File: src/rtl/pipe_pkg.sv
// -----------------------------------------------------------------------------
// pipe_pkg
// Shared definitions for the 5-stage core's pipeline sequencing control:
// controller state encoding, drain length, register-address width and the
// bubble-counter width, plus a saturating increment used by the counter.
// -----------------------------------------------------------------------------
package pipe_pkg;

  // Cycles after HALT enters ID/EX before the pipe is empty (EX, MEM, WB).
  localparam int DRAIN_CYCLES = 3;
  localparam int DRAIN_W      = $clog2(DRAIN_CYCLES + 1);
  localparam int REG_AW       = 3;
  localparam int STALL_CNT_W  = 16;

  localparam logic [DRAIN_W-1:0]     DRAIN_LOAD = DRAIN_W'(DRAIN_CYCLES - 1);
  localparam logic [DRAIN_W-1:0]     DRAIN_ONE  = DRAIN_W'(1);
  localparam logic [STALL_CNT_W-1:0] CNT_ONE    = STALL_CNT_W'(1);

  typedef enum logic [1:0] {
    RUN    = 2'd0,
    DRAIN  = 2'd1,
    HALTED = 2'd2
  } pipe_state_e;

  // Increment that sticks at all-ones instead of wrapping.
  function automatic logic [STALL_CNT_W-1:0] sat_inc(input logic [STALL_CNT_W-1:0] v);
    return (&v) ? v : v + CNT_ONE;
  endfunction

endpackage

File: src/rtl/hazard_detect.sv
// -----------------------------------------------------------------------------
// hazard_detect
// Combinational read-after-write check of the ID instruction's sources
// (rs, rt) against the older writers in ID/EX and EX/MEM. WB is not compared
// because the register file bypasses a same-cycle write to the read port.
// Ports:
//   id_rs_i, id_rt_i         source addresses of the ID instruction
//   id_rs_vld_i, id_rt_vld_i the ID instruction really reads that source
//   ex_write_reg_i, ex_regwrt_i, ex_nop_i     destination info held in ID/EX
//   mem_write_reg_i, mem_regwrt_i, mem_nop_i  destination info held in EX/MEM
//   raw_hit_o                any valid source matches a live older writer
// -----------------------------------------------------------------------------
import pipe_pkg::*;

module hazard_detect (
  input  logic [REG_AW-1:0] id_rs_i,
  input  logic [REG_AW-1:0] id_rt_i,
  input  logic              id_rs_vld_i,
  input  logic              id_rt_vld_i,
  input  logic [REG_AW-1:0] ex_write_reg_i,
  input  logic              ex_regwrt_i,
  input  logic              ex_nop_i,
  input  logic [REG_AW-1:0] mem_write_reg_i,
  input  logic              mem_regwrt_i,
  input  logic              mem_nop_i,
  output logic              raw_hit_o
);

  logic ex_live;
  logic mem_live;
  logic rs_hit;
  logic rt_hit;

  // A bubble may still carry a stale destination field; only real writers count.
  assign ex_live  = ex_regwrt_i & ~ex_nop_i;
  assign mem_live = mem_regwrt_i & ~mem_nop_i;

  assign rs_hit = id_rs_vld_i &
                  ((ex_live  & (id_rs_i == ex_write_reg_i)) |
                   (mem_live & (id_rs_i == mem_write_reg_i)));
  assign rt_hit = id_rt_vld_i &
                  ((ex_live  & (id_rt_i == ex_write_reg_i)) |
                   (mem_live & (id_rt_i == mem_write_reg_i)));

  assign raw_hit_o = rs_hit | rt_hit;

endmodule

File: src/rtl/pipe_ctrl.sv
// -----------------------------------------------------------------------------
// pipe_ctrl
// Pipeline sequencing controller. Each cycle decides whether IF/ID and ID/EX
// advance, hold or take a bubble, covering RAW hazards, EX-resolved redirects,
// data-memory busy freezes and HALT draining.
// Ports:
//   clk, rst                 core clock, synchronous active-high reset
//   id_rs/id_rt(+_vld)       ID sources;  id_halt: ID holds HALT
//   ex_write_reg/regwrt/nop  ID/EX writer; mem_write_reg/regwrt/nop: EX/MEM writer
//   ex_redirect              taken branch/jump resolved in EX
//   mem_busy                 data memory not ready, whole pipe holds
//   pc_stall, ifid_stall, ifid_flush, idex_nop, pipe_freeze
//                            combinational controls sampled at the same edge
//   halted                   registered, pipe fully drained after HALT
//   stall_cnt                registered saturating count of RAW/redirect bubbles
// All outputs read 0 while rst is high.
// -----------------------------------------------------------------------------
import pipe_pkg::*;

module pipe_ctrl (
  input  logic                   clk,
  input  logic                   rst,
  input  logic [REG_AW-1:0]      id_rs,
  input  logic [REG_AW-1:0]      id_rt,
  input  logic                   id_rs_vld,
  input  logic                   id_rt_vld,
  input  logic                   id_halt,
  input  logic [REG_AW-1:0]      ex_write_reg,
  input  logic                   ex_regwrt,
  input  logic                   ex_nop,
  input  logic [REG_AW-1:0]      mem_write_reg,
  input  logic                   mem_regwrt,
  input  logic                   mem_nop,
  input  logic                   ex_redirect,
  input  logic                   mem_busy,
  output logic                   pc_stall,
  output logic                   ifid_stall,
  output logic                   ifid_flush,
  output logic                   idex_nop,
  output logic                   pipe_freeze,
  output logic                   halted,
  output logic [STALL_CNT_W-1:0] stall_cnt
);

  pipe_state_e            state_q, state_d;
  logic [DRAIN_W-1:0]     drain_q, drain_d;
  logic [STALL_CNT_W-1:0] cnt_q,   cnt_d;
  logic                   halted_q;

  logic raw_hit;
  logic pc_stall_c, ifid_stall_c, ifid_flush_c, idex_nop_c, pipe_freeze_c;

  hazard_detect u_hazard (
    .id_rs_i         (id_rs),
    .id_rt_i         (id_rt),
    .id_rs_vld_i     (id_rs_vld),
    .id_rt_vld_i     (id_rt_vld),
    .ex_write_reg_i  (ex_write_reg),
    .ex_regwrt_i     (ex_regwrt),
    .ex_nop_i        (ex_nop),
    .mem_write_reg_i (mem_write_reg),
    .mem_regwrt_i    (mem_regwrt),
    .mem_nop_i       (mem_nop),
    .raw_hit_o       (raw_hit)
  );

  always_comb begin
    pc_stall_c    = 1'b0;
    ifid_stall_c  = 1'b0;
    ifid_flush_c  = 1'b0;
    idex_nop_c    = 1'b0;
    pipe_freeze_c = 1'b0;
    state_d       = state_q;
    drain_d       = drain_q;
    cnt_d         = cnt_q;

    unique case (state_q)
      RUN: begin
        if (mem_busy) begin
          pipe_freeze_c = 1'b1;
        end else if (ex_redirect) begin
          // Flushing IF/ID and bubbling ID/EX kills both wrong-path slots at
          // once; a HALT sitting in ID is squashed with them.
          ifid_flush_c = 1'b1;
          idex_nop_c   = 1'b1;
          cnt_d        = sat_inc(cnt_q);
        end else if (raw_hit) begin
          pc_stall_c   = 1'b1;
          ifid_stall_c = 1'b1;
          idex_nop_c   = 1'b1;
          cnt_d        = sat_inc(cnt_q);
        end else if (id_halt) begin
          state_d = DRAIN;
          drain_d = DRAIN_LOAD;
        end
      end

      DRAIN: begin
        // Everything older than HALT is non-branching, so redirect and RAW
        // inputs are meaningless here and deliberately ignored.
        if (mem_busy) begin
          pipe_freeze_c = 1'b1;
        end else begin
          pc_stall_c   = 1'b1;
          ifid_flush_c = 1'b1;
          idex_nop_c   = 1'b1;
          if (drain_q == '0) begin
            state_d = HALTED;
          end else begin
            drain_d = drain_q - DRAIN_ONE;
          end
        end
      end

      HALTED: begin
        pc_stall_c   = 1'b1;
        ifid_stall_c = 1'b1;
        idex_nop_c   = 1'b1;
      end

      default: begin
        state_d = RUN;
      end
    endcase
  end

  always_ff @(posedge clk) begin
    if (rst) begin
      state_q  <= RUN;
      drain_q  <= '0;
      cnt_q    <= '0;
      halted_q <= 1'b0;
    end else begin
      state_q  <= state_d;
      drain_q  <= drain_d;
      cnt_q    <= cnt_d;
      halted_q <= (state_d == HALTED);
    end
  end

  // Reset masks every output, including the registered ones before the
  // first reset edge has loaded them.
  assign pc_stall    = pc_stall_c    & ~rst;
  assign ifid_stall  = ifid_stall_c  & ~rst;
  assign ifid_flush  = ifid_flush_c  & ~rst;
  assign idex_nop    = idex_nop_c    & ~rst;
  assign pipe_freeze = pipe_freeze_c & ~rst;
  assign halted      = halted_q      & ~rst;
  assign stall_cnt   = rst ? '0 : cnt_q;

endmodule

File: config.mk
export PLATFORM = asap7
export DESIGN_NAME = pipe_ctrl
export DESIGN_NICKNAME = d
export VERILOG_FILES = /design/src/rtl/pipe_pkg.sv /design/src/rtl/hazard_detect.sv /design/src/rtl/pipe_ctrl.sv
export SDC_FILE = /design/constraint.sdc
export NUM_CORES = 1
export LEC_CHECK = 0
export BUFFER_PORTS_ARGS = -buffer_cell BUFx4_ASAP7_75t_R
export CAP_MARGIN = 20
export CORE_MARGIN = 1.2
export CORE_UTILIZATION = 48
export CORNER = BC
export CTS_BUF_LIST = BUFx4_ASAP7_75t_R BUFx8_ASAP7_75t_R BUFx16f_ASAP7_75t_R
export CTS_CLUSTER_SIZE = 10
export DETAILED_ROUTE_END_ITERATION = 6
export GPL_TIMING_DRIVEN = 0
export PLACE_DENSITY = 0.82
export SYNTH_ARGS = -nofsm -noshare
export SYNTH_HDL_FRONTEND = slang
export SYNTH_SLANG_ARGS = --single-unit
File: constraint.sdc
# times in ps, capacitances in fF
create_clock -name clk -period 230 [get_ports clk]
set_clock_uncertainty 15 [all_clocks]
set_input_delay 23 -clock clk [delete_from_list [all_inputs] [get_ports clk]]
set_output_delay 23 -clock clk [all_outputs]
set_load 10 [all_outputs]
# Word level (Yosys, flattened, before mapping)

Cells that the tools add are included.

Flip-flop bits (word level): 21
Output and inout port bits: 22
Bits of input ports: 23
Word-level logic and storage cells: 80

Bitwise operators: 21
Add/sub/neg operators: 2
Reductions and logical operators: 8
Equal/unequal tests: 13
Mux-type cells: 32

Operators with widths:

| kind                                                | count |
|---|---|
| two-way mux 16 bit                                  | 4 |
| two-way mux 2 bit                                   | 12 |
| adder 16 x 1 -> 16 bit, second input constant       | 1 |
| AND reduction 16 bit                                | 1 |
| AND 1 bit                                           | 14 |
| equality test 3 bit                                 | 4 |
| inequality test 2 bit, second input constant        | 6 |
| two-way mux 1 bit                                   | 10 |
| AND reduction 7 bit                                 | 1 |
| case mux 1 bit (3 select lines)                     | 2 |
| case mux 2 bit (3 select lines)                     | 1 |
| equality test 2 bit, second input constant          | 2 |
| zero test 2 bit                                     | 2 |
| inverter 1 bit                                      | 4 |
| case mux 1 bit (2 select lines)                     | 2 |
| case mux 2 bit (2 select lines)                     | 1 |
| nonzero test 2 bit                                  | 2 |
| bitwise OR 1 bit                                    | 3 |
| AND reduction 3 bit                                 | 1 |
| equality test 2 x 1 -> 1 bit, second input constant | 1 |
| OR reduction 2 bit                                  | 1 |
| subtractor 2 x 1 -> 2 bit, second input constant    | 1 |

# Logic depth before layout (Yosys ltp)

Gate-level depths: netlist of run 1.

Depth in word-level cells: 11
Mapped depth: 8
Gate-level depth less buffers: 6

# Cells and area by module

From an unflattened synthesis of run 1, not the netlist that was laid out.

Cells, all modules: 158
Area, all modules: 20.106 µm²

Modules (own cells, without submodules):

| module        | area each (µm²) | sequential area each (µm²) | times used | cells each |
|---|---|---|---|---|
| pipe_ctrl     | 17.219          | 5.832                      | 1          | 137 |
| hazard_detect | 2.887           | 0.000                      | 1          | 21 |

# Worst setup path before layout of run 1

No wires, ideal clock.

Path type: reg-to-reg
From: register cnt_q[1]
To: register cnt_q[6]
Cell stages (with the launch flop): 9
Arrival: 233.0 ps
Setup slack: -26.7 ps
Data required time: 206.4 ps
Setup time: 8.6 ps
Cell sequence: DFFHQNx1 -> OR5x1 -> BUFx6f -> OR5x2 -> AND2x2 -> OA31x2 -> BUFx6f -> AND5x1 -> AO21x2

Cells in the longest elaborated chain, start to end: 4
Elaborated cells on any way between the ends: 5
Classes of those cells: add/sub (1); mux (3); reduce/logical (1)

Ends and longest elaborated chain:

| item                                                           | line             | RTL |
|---|---|---|
| start: declaration                                             | pipe_ctrl.sv:47  | `logic [STALL_CNT_W-1:0] cnt_q, cnt_d;` |
| start signal: assignment                                       | pipe_ctrl.sv:136 | `cnt_q <= cnt_d;` |
| adder 16 x 1 -> 16 bit or AND reduction 16 bit (tied branches) | pipe_pkg.sv:27   | `return (&v) ? v : v + CNT_ONE;` |
| two-way mux 16 bit (*)                                         | pipe_pkg.sv:27   |  |
| two-way mux 16 bit                                             | pipe_ctrl.sv:87  | `end else if (raw_hit) begin` |
| two-way mux 16 bit (*)                                         | pipe_ctrl.sv:81  | `end else if (ex_redirect) begin` |

Every way passes the cells marked *; elsewhere a longest branch is shown, timed or not. The select of a mux whose other input is x is not followed.
A chain may end at the register's enable or synchronous reset.

# Final worst setup path of run 1

From: register cnt_q[9]
To: register cnt_q[6]

Cells in the longest elaborated chain, start to end: 4

Ends and longest elaborated chain:

| item                     | line |
|---|---|
| AND reduction 16 bit (*) | pipe_pkg.sv:27 |
| two-way mux 16 bit (*)   | - |
| two-way mux 16 bit       | - |
| two-way mux 16 bit (*)   | - |

Marked as above.

==> results of run 1 <==
==> layer usage <==
layer	wire, um	vias up	global-route usage
M7	0	-	0
M5	17	0	0.02473
M1	-	792	-
M2	190	1004	0.1602
M6	0	0	0
M4	58	21	0.02854
M3	268	141	0.1718
==> sequential cells by signal, indices dropped and copies added (netlist names) <==
register and cells:
state_q 1, halted_q 1, cnt_q 16, drain_q 2
==> worst paths after layout <==
| check | startpoint | endpoint | slack (ps) | depth (start not counted) |
|---|---|---|---|---|
| hold / removal | mem_busy | halted_q | 6 | 4 |
| setup reg to reg | cnt_q[9] | cnt_q[6] | -15 | 7 |
| setup / recovery | cnt_q[9] | cnt_q[6] | -15 | 7 |
| hold reg to reg | drain_q[1] | drain_q[1] | 28 | 1 |
==> cells by family after synthesis <==
| family | Yosys count | share of synthesized area |
|---|---|---|
| and+or+nand+nor | 83 | 0.3606 |
| AOI/OAI and AO/OA | 40 | 0.2081 |
| buffers and inverters | 28 | 0.07266 |
| DFF | 20 | 0.2642 |
| xor gates and xnor gates | 13 | 0.09445 |
==> layout by cell type (no fill, tap or decap), types with 5 or more instances in the layout <==
cell	count
DFFHQNx1	15
AO21x2	5
BUFx2	8
AND4x1	5
AOI21x1	6
AND3x1	10
BUFx4	45
NAND2x1	5
BUFx3	19
OR3x1	11
INVx1	19
AO21x1	10
NOR2x1	24
XOR2x2	7
XNOR2x2	6
OA21x2	6
DFFHQNx2	5
==> through the flow <==
stage          total power, W  hold slack [ps]  std cells    util
6_report            0.0003319            5.605        300  0.7164
5_1_grt             0.0003383            6.595        300  0.7164
2_1_floorplan       0.0002061            15.51        184       -
3_5_place_dp        0.0002334            27.96        275  0.6425
3_3_place_gp        0.0002326            27.78        275  0.6425
4_1_cts             0.0003306            5.911        296  0.7093
==> report_power, final <==
group | switching [W] | internal (W)
Clock | 0.0000438 | 0.0000509
Sequential | 0.00000267 | 0.000136
Combinational | 0.0000497 | 0.0000491
Total | 0.0000961 | 0.000236
==> repair_timing <==
| item | 4_1_cts | 5_1_grt |
|---|---|---|
| pin swaps | 10 | 4 |
| hold buffers | 3 | 0 |
| hold endpoints to repair | 3 | 0 |
| setup buffers | 12 | 5 |
| setup endpoints to repair | 16 | 15 |
| gates resized for setup | 13 | 1 |
| cloned | 2 | 0 |
==> worst max-delay path, stage by stage (launching register included) <==
cell,delay (ps)
DFFHQNx1,48
OR5x1,38
OR5x2,48
AND2x2,18
OA31x2,23
BUFx6f,17
AND5x2,16
AO21x2,17
==> layout make-up <==
type                       instances  area (um2)
fill                             216       12.31
inverter                          20      0.8894
multi-input combinational        137       15.59
tap                               48       1.400
sequential                        20       5.905
timing repair buffer              64       6.226
clock buffer                       4      0.4811
buffer                             7      0.5978
==> key figures, run 1 <==
Outcome
  • Status: finished with violations
  • Failing checks: setup timing

Floorplan
  • Core footprint: 43.39 um2
  • Top Ports: 45
  • Row cnt: 24
  • DIE HEIGHT: 9.181 um
  • Initial core utilization: 0.5087
  • Die area: 84.29 um2
  • Die W: 9.181 um

Layout
  • Nets@finish: 276
  • Synth-to-Final Area Change: 40.82%
  • Finished Cell Area: 31.08 um2
  • Ant diodes: 0
  • Share of cells above drive strength 1: 0.5119

Clocking
  • Clk sinks: 20
  • CTS max path bufs: 2
  • H-tree levels: 1
  • CTS tree: built
  • Clock latency on the worst-skew pair: 39 ps
  • CTS root buf: BUFx4
  • Clk pin slew, worst setup/hold paths: 18 ps
  • TritonCTS buffer count: 3

Routing
  • Final ANT Viol Nets: 0
  • DRT Wirelength: 534 um
  • Drt pass-1 iters: 3
  • Drt first-iter violations: 23
  • Vias: 1958
  • Avg WL per Cell: 1.780 um
  • DR DRC count: 0
  • Vias per cell: 6.527

Timing
  • Fin Setup TNS: -131.4 ps
  • Max Clk Rate: 4.082 GHz
  • Fin crit share: 1.065
  • RSZ-0062 raised after global routing: true
  • Setup violators final: 13
  • Normalized max-slew margin: 0.7942
  • Final hold violations: 0
  • Min Tclk post-route: 245.0 ps
  • Worst Tran Pin Value: 65.86 ps
  • Final worst setup slack: -14.98 ps
  • Pins over their slew limit: 0

Place
  • Routability cong.: 0.5001
  • Post-DP HPWL: 378.3 um
  • Area of placed instances: 27.88 um2
  • Dpl ws: -32.95 ps
  • Port bufs: 43

Synth
  • Synth top cells by count: 24 x NOR2x1, 20 x DFFHQNx1, 20 x INVx1, 11 x AO21x1, 11 x OR3x1
  • Ranking of synthesized cells by area: DFFHQNx1 26%, NOR2x1 9.5%, XOR2x2 5.1%
  • FFs w/ async S/R, synth: 0
  • Yosys top cell by area: DFFHQNx1
  • Synthesis Warnings: 1
  • Most numerous cell in the Yosys netlist: NOR2x1
  • Sequential element share of the synthesized area: 0.2642
  • Yosys reg bits: 20
  • Synth Cell Area: 22.07 um2
  • Top cell type's share of synthesized area: 0.2642
  • Syn Area/Cell: 0.1200 um2
  • Syn Nets: 207
  • Synth cell types: 33
  • Ys flop type: DFFHQNx1
  • Synth Instances: 184

Critical path
  • CP Data Arrival Time: 268 ps
  • Maximum net fanout on the critical path: 5
  • Crit path kind: reg -> reg
  • Crit start category: flop
  • Critical Path End Type: flop
  • Worst Path Required: 253 ps

Global routing
  • Number of global-route vias before repair: 1919
  • All-Layer GR Usage: 0.08030
  • Global-route wire length before repair: 897 um
  • Total gr overflow: 0
  • Pin count of the biggest net entering global routing: 12

Worst hold path
  • Worst Hold Class: in -> reg

Power
  • PD cells: 10680 nW/um2
  • Leakage: 22.06 nW
  • Maximum VDD drop: 3.452 mV

Run
  • Max-cap violation count: 0
Power figures use the tool's default switching activity.
==> inputs of run 2 (changes only) <==
--- a/config.mk
+++ b/config.mk
@@ -14,7 +14,9 @@
 export CTS_CLUSTER_SIZE = 10
 export DETAILED_ROUTE_END_ITERATION = 6
 export GPL_TIMING_DRIVEN = 0
-export PLACE_DENSITY = 0.82
+export PLACE_DENSITY = 0.83
 export SYNTH_ARGS = -nofsm -noshare
 export SYNTH_HDL_FRONTEND = slang
+export SYNTH_HIERARCHICAL = 1
+export SYNTH_MINIMUM_KEEP_SIZE = 0
 export SYNTH_SLANG_ARGS = --single-unit
==> key figures, run 2 <==
Outcome
  • Status: finished with violations
  • Failing checks: setup timing

Synth
  • FFs w/ async S/R, synth: 0 (unchanged)
  • Simple-gate share of the synthesized area: 0.3575 (-0.003129)
  • Syn Area/Cell: 0.1273 um2 (+6.1%)
  • Syn Nets: 181 (-13%)
  • Synth Cell Area: 20.11 um2 (-8.9%)
  • Yosys reg bits: 20 (unchanged)
  • Top cell type's share of synthesized area: 0.2901 (+0.02586)
  • Ranking of synthesized cells by area: DFFHQNx1 29%, NOR2x1 9.6%, XNOR2x2 8.0%
  • Synth Instances: 158 (-14%)
  • Ys flop type: DFFHQNx1
  • Synth top cells by count: 22 x NOR2x1, 20 x DFFHQNx1, 11 x INVx1, 11 x OA211x2, 10 x XNOR2x2
  • Adder-Cell Fraction of Synth Area: 0 (unchanged)
  • Largest family of logic cells by synthesized area: simple AND/OR/NAND/NOR gates
  • Synthesis Warnings: 33 (+32)
  • Synth cell types: 29 (-12%)
  • Most numerous cell in the Yosys netlist: NOR2x1
  • Sequential element share of the synthesized area: 0.2901 (+0.02586)
  • Yosys top cell by area: DFFHQNx1
  • Post-synthesis xor/xnor area fraction: 0.1218 (+0.02738)
  • Post-synthesis compound-gate area fraction: 0.1777 (-0.03039)

Floorplan
  • Initial core utilization: 0.5038 (-0.004888)
  • Top Ports: 45 (unchanged)
  • Die W: 8.872 um (-3.4%)
  • Row cnt: 23 (-4.2%)
  • DIE HEIGHT: 8.872 um (-3.4%)
  • Core footprint: 39.91 um2 (-8.0%)
  • Die area: 78.71 um2 (-6.6%)

Clocking
  • Clk pin slew, worst setup/hold paths: 17 ps (about the same)
  • CTS root buf: BUFx4
  • CTS max path bufs: 2 (unchanged)
  • Clock latency on the worst-skew pair: 39 ps (about the same)
  • H-tree levels: 1 (unchanged)
  • Clk sinks: 20 (unchanged)
  • CTS tree: built
  • TritonCTS buffer count: 3 (unchanged)

Layout
  • Synth-to-Final Area Change: 36.62%
  • Top flop regs: cnt_q: 16 flops, drain_q: 2 flops, state_q: 2 flops
  • Register name with the most flops: cnt_q
  • Ant diodes: 0 (unchanged)
  • Final Core Density: 0.6883 (-0.02805)
  • Commonest non-fill, non-tap cells in the layout: 31 x BUFx4, 21 x NOR2x1, 19 x DFFHQNx1
  • Max FFs per register: 16 (unchanged)
  • Commonest non-fill, non-tap cell in the layout: BUFx4
  • Share of cells above drive strength 1: 0.5305 (+0.01861)
  • Nets@finish: 237 (-14%)
  • Area of the multi-input gates: 13.27 um2 (-15%)
  • Seq. cell area: 5.847 um2 (-0.99%)
  • Layout Cells excl Fill: 259 (-14%)
  • # fillers: 222 (+2.8%)
  • Finished Cell Area: 27.47 um2 (-12%)

Timing
  • Final hold violations: 0 (unchanged)
  • RSZ-0062 raised after global routing: true
  • Hold_ws: 6.346 ps (+0.7409 ps)
  • Pins over their slew limit: 0 (unchanged)
  • Fin crit share: 1.084 (+0.01933)
  • Worst Tran Pin Value: 45.82 ps (-20.04 ps)
  • Fin Setup TNS: -19.74 ps (+111.6 ps)
  • Final worst setup slack: -19.42 ps (-4.446 ps)
  • Max Clk Rate: 4.009 GHz (-1.8%)
  • Min Tclk post-route: 249.4 ps (+4.446 ps)
  • Normalized max-slew margin: 0.8568 (+0.06264)
  • Setup violators final: 2 (-11)

Place
  • Area of placed instances: 25.89 um2 (-7.1%)
  • Routability cong.: 0.4910 (-1.8%)
  • Placed Cells: 247 (-10%)
  • Port bufs: 43 (unchanged)
  • Post-DP HPWL: 353.2 um (-6.6%)

Global routing
  • Number of global-route vias before repair: 1640 (-15%)
  • All-Layer GR Usage: 0.07117 (-0.009127)
  • Global-route wire length before repair: 714 um (-20%)
  • Total gr overflow: 0 (unchanged)
  • Pin count of the biggest net entering global routing: 12 (unchanged)

Routing
  • Drt pass-1 iters: 3 (unchanged)
  • Vias per cell: 6.402 (-1.9%)
  • Drt first-iter violations: 18 (-22%)
  • Vias: 1658 (-15%)
  • DRT Wirelength: 447 um (-16%)
  • Final ANT Viol Nets: 0 (unchanged)
  • Avg WL per Cell: 1.726 um (-3.0%)
  • DR DRC count: 0 (unchanged)

Critical path
  • Worst flop-to-flop path endpoint: cnt_q[8]
  • Maximum net fanout on the critical path: 2 (-3)
  • Crit path from: id_rs[2]
  • Critical Path End Type: output pin
  • CP Data Arrival Time: 211 ps (-56 ps)
  • Crit start category: input pin
  • Crit path to: idex_nop
  • Reg2reg setup slack: 4 ps (+19 ps)
  • R2R Path Start: cnt_q[1]
  • Worst Path Required: 192 ps (-61 ps)
  • Crit path kind: in -> out
  • Depth of the worst register-to-register path: 5 (-2)

Power
  • Maximum VDD drop: 4.245 mV (+23%)
  • Leakage: 18.96 nW (-14%)
  • PD cells: 11250 nW/um2 (+5.4%)

Worst hold path
  • Worst Hold Class: in -> reg

Run
  • Max-cap violation count: 0 (unchanged)
[run 2: cell count changes after synthesis, sizes merged, moves of 7 or more]
| cell | before | now |
|---|---|---|
| AO21 | 15 | 1 |
| INV | 20 | 11 |
| OA211 | 3 | 11 |
| XNOR2 | 6 | 13 |
[run 2: worst min path at each step]
stage	start	end	slack, ps	cells after the start
after global placement	rst	cnt_q[2]	25	2
after floorplan	id_halt	drain_q[0]	20	3
final	rst	cnt_q[0]	6	4
after detailed placement	rst	cnt_q[2]	25	2
after CTS	id_halt	drain_q[0]	6	5
after global routing	rst	cnt_q[0]	8	4
[run 2: kinds of logic after synthesis]
family / Yosys count
and+or+nand+nor: 74
AOI/OAI and AO/OA: 31
xor gates and xnor gates: 15
buffers and inverters: 18
DFF: 20
[run 2: where the power goes]
part	total, W	internal, W	switching, W
Clock	0.0000944	0.0000509	0.0000435
Combinational	0.0000791	0.0000426	0.0000365
Sequential	0.000136	0.000133	0.00000244
[run 2: layout make-up]
cell class              count  share of cell area
plain buffers               7             0.02123
clock buffers               4             0.01752
inverters                  11             0.01752
multi-input cells         120              0.4830
flip-flops and latches     20              0.2128
well taps                  46             0.04883
repair buffers             51              0.1990
[run 2: repair_timing]
action / CTS / global route
pin swaps: 17 / 5
endpoints found under the setup margin: 6 / 9
hold buffers: 3 / 0
resized for setup: 19 / 2
setup buffers: 3 / 2
gates cloned: 0 / 0
endpoints found under the hold margin: 3 / 0
[run 2: critical path: stages]
cell and delay (ps):
BUFx6f 10, XNOR2x2 20, AND5x1 30, OA21x2 17
OR2x6 16, NOR2x2 7, OR4x2 32, OA211x2 28
NOR2x1 10, BUFx6f 17
[run 2: metrics by stage]
step | total power (W) | setup slack, ps
after floorplan | 0.0001878 | -24.61
after global placement | 0.0002111 | -50.26
after detailed placement | 0.0002120 | -51.19
after CTS | 0.0003078 | -19.49
after global routing | 0.0003163 | -21.87
final | 0.0003091 | -19.42
[run 2: layer usage]
layer  global-route usage  wire [um]  vias to the layer above
M5                0.03612         35                        0
M6                      0          0                        0
M1                      -          -                      657
M7                      0          0                        -
M4                0.02258         38                       38
M3                 0.1522        231                      103
M2                 0.1350        141                      860
==> inputs of run 3 (changes only) <==
--- a/config.mk
+++ b/config.mk
@@ -15,6 +15,7 @@
 export DETAILED_ROUTE_END_ITERATION = 6
 export GPL_TIMING_DRIVEN = 0
 export PLACE_DENSITY = 0.83
+export SETUP_SLACK_MARGIN = 2.0
 export SYNTH_ARGS = -nofsm -noshare
 export SYNTH_HDL_FRONTEND = slang
 export SYNTH_HIERARCHICAL = 1
==> key figures, run 3 (synthesized netlist as in run 2, its figures left out) <==
Outcome
  • Status: finished with violations
  • Failing checks: setup timing

Clocking
  • CTS root buf: BUFx4
  • Clk sinks: 20 (unchanged)
  • TritonCTS buffer count: 3 (unchanged)
  • CTS tree: built
  • Clk pin slew, worst setup/hold paths: 17 ps (about the same)
  • H-tree levels: 1 (unchanged)
  • CTS max path bufs: 2 (unchanged)
  • Clock latency on the worst-skew pair: 39 ps (about the same)

Global routing
  • Global-route wire length before repair: 715 um (+0.14%)
  • All-Layer GR Usage: 0.07126 (+0.00009195)
  • Number of global-route vias before repair: 1641 (+0.061%)
  • Pin count of the biggest net entering global routing: 12 (unchanged)
  • Total gr overflow: 0 (unchanged)

Critical path
  • Crit path kind: in -> out
  • R2R Path Start: state_q[0]
  • Worst flop-to-flop path endpoint: cnt_q[8]
  • Critical Path End Type: output pin
  • Depth of the worst register-to-register path: 7 (+2)
  • Worst Path Required: 192 ps (about the same)
  • Maximum net fanout on the critical path: 2 (unchanged)
  • Reg2reg setup slack: 7 ps (+3 ps)
  • CP Data Arrival Time: 211 ps (about the same)
  • Crit start category: input pin

Power
  • Leakage: 19.56 nW (+3.2%)
  • PD cells: 11140 nW/um2 (-1.0%)
  • Maximum VDD drop: 4.233 mV (-0.30%)

Place
  • Area of placed instances: 25.89 um2 (unchanged)
  • Dpl ws: -51.19 ps (unchanged)
  • Routability cong.: 0.4910 (unchanged)
  • Port bufs: 43 (unchanged)
  • Post-DP HPWL: 353.2 um (unchanged)

Timing
  • Final hold violations: 0 (unchanged)
  • Hold_ws: 6.520 ps (+0.1736 ps)
  • Fin crit share: 1.083 (-0.001763)
  • Min Tclk post-route: 249.0 ps (-0.4054 ps)
  • Max Clk Rate: 4.016 GHz (+0.16%)
  • Setup violators final: 1 (-1)
  • Worst Tran Pin Value: 45.91 ps (+0.09824 ps)
  • Pins over their slew limit: 0 (unchanged)
  • RSZ-0062 raised after global routing: true
  • Final worst setup slack: -19.02 ps (+0.4054 ps)
  • Normalized max-slew margin: 0.8565 (about the same)

Routing
  • Avg WL per Cell: 1.729 um (+0.18%)
  • M2 WL: 140 um (-0.71%)
  • DR DRC count: 0 (unchanged)
  • Final ANT Viol Nets: 0 (unchanged)
  • Drt pass-1 iters: 3 (unchanged)
  • Vias: 1676 (+1.1%)
  • Vias per cell: 6.397 (about the same)
  • M4 WL post-DR: 37 um (-2.6%)
  • Drt first-iter violations: 17 (-1)
  • DRT Wirelength: 453 um (+1.3%)
  • M3 routed wirelength: 239 um (+3.5%)

Layout
  • Finished Cell Area: 27.79 um2 (+1.2%)
  • Nets@finish: 240 (+1.3%)
  • Share of cells above drive strength 1: 0.5370 (+0.006521)
  • Ant diodes: 0 (unchanged)
  • Commonest non-fill, non-tap cell in the layout: BUFx4
  • Top flop regs: cnt_q: 16 flops, drain_q: 2 flops, state_q: 2 flops
  • Commonest non-fill, non-tap cells in the layout: 31 x BUFx4, 21 x NOR2x1, 19 x DFFHQNx1
  • Synth-to-Final Area Change: 38.21%
  • Register name with the most flops: cnt_q
  • # fillers: 221 (-0.45%)
  • Max FFs per register: 16 (unchanged)

Worst hold path
  • Worst min-delay path startpoint: rst
  • Worst Hold Class: in -> reg
  • Hold path depth: 4 (unchanged)
  • WHS Endpoint: cnt_q[0]

Floorplan
  • Die area: 78.71 um2 (unchanged)
  • DIE HEIGHT: 8.872 um (unchanged)
  • Row cnt: 23 (unchanged)
  • Die W: 8.872 um (unchanged)
  • Core footprint: 39.91 um2 (unchanged)
  • Initial core utilization: 0.5038 (unchanged)
  • Top Ports: 45 (unchanged)

Run
  • Max-cap violation count: 0 (unchanged)
-- run 3: changes by cell type in the layout (fill, tap and decap cells not counted), sizes merged --
cell,delta
BUF,+3
-- run 3: worst max-delay path by stage --
stage | from | endpoint | depth (start not counted)
final | id_rs[2] | idex_nop | 10
after global routing | id_rs[2] | idex_nop | 10
after CTS | id_rs[2] | idex_nop | 10
after detailed placement | id_rt[0] | idex_nop | 10
after global placement | id_rt[0] | idex_nop | 10
after floorplan | id_rt[0] | cnt_q[8] | 9
-- run 3: repair_timing --
item	CTS	global route
endpoints found under the hold margin	3	0
resized for setup	20	3
setup buffers	3	5
hold buffers	3	0
setup endpoints to repair	6	9
pin swaps	17	5
-- run 3: where the power goes --
group | switching, W | total, W | internal (W)
registers | 0.00000244 | 0.000136 | 0.000133
logic | 0.0000366 | 0.0000795 | 0.0000429
clock network | 0.0000435 | 0.0000944 | 0.0000509
total | 0.0000825 | 0.000310 | 0.000227
-- run 3: per-layer routing --
metal | vias up | track usage | part of all wire
M4 | 38 | 0.02258 | 0.082
M2 | 882 | 0.1355 | 0.31
M1 | 663 | - | -
M7 | - | 0 | 0
M6 | 0 | 0 | 0
M3 | 93 | 0.1514 | 0.53
M5 | 0 | 0.03722 | 0.079
-- run 3: layout make-up --
| type | instances | area [um2] | share of cell area |
|---|---|---|---|
| buffer | 7 | 0.5832 | 0.02099 |
| clock buffer | 4 | 0.4811 | 0.01731 |
| inverter | 11 | 0.4811 | 0.01731 |
| multi-input combinational | 120 | 13.27 | 0.4774 |
| sequential | 20 | 5.847 | 0.2104 |
| tap | 46 | 1.341 | 0.04827 |
| timing repair buffer | 54 | 5.788 | 0.2083 |
-- run 3: stage by stage --
step                utilization  TNS (ps)   power, W  instances
global placement         0.6489    -615.9  0.0002111        247
global route             0.6964    -23.22  0.0003166        262
CTS                      0.6821    -19.49  0.0003078        257
detailed placement       0.6489    -636.9  0.0002120        247
floorplan                     -    -177.7  0.0001878        158
finish                   0.6964    -19.02  0.0003095        262
-- run 3: critical path: stages --
cell and delay (ps):
BUFx6f 10, XNOR2x2 20, AND5x1 29, OA21x2 17, OR2x6 16, NOR2x2 7
OR4x2 32, OA211x2 28, NOR2x1 10, BUFx6f 17
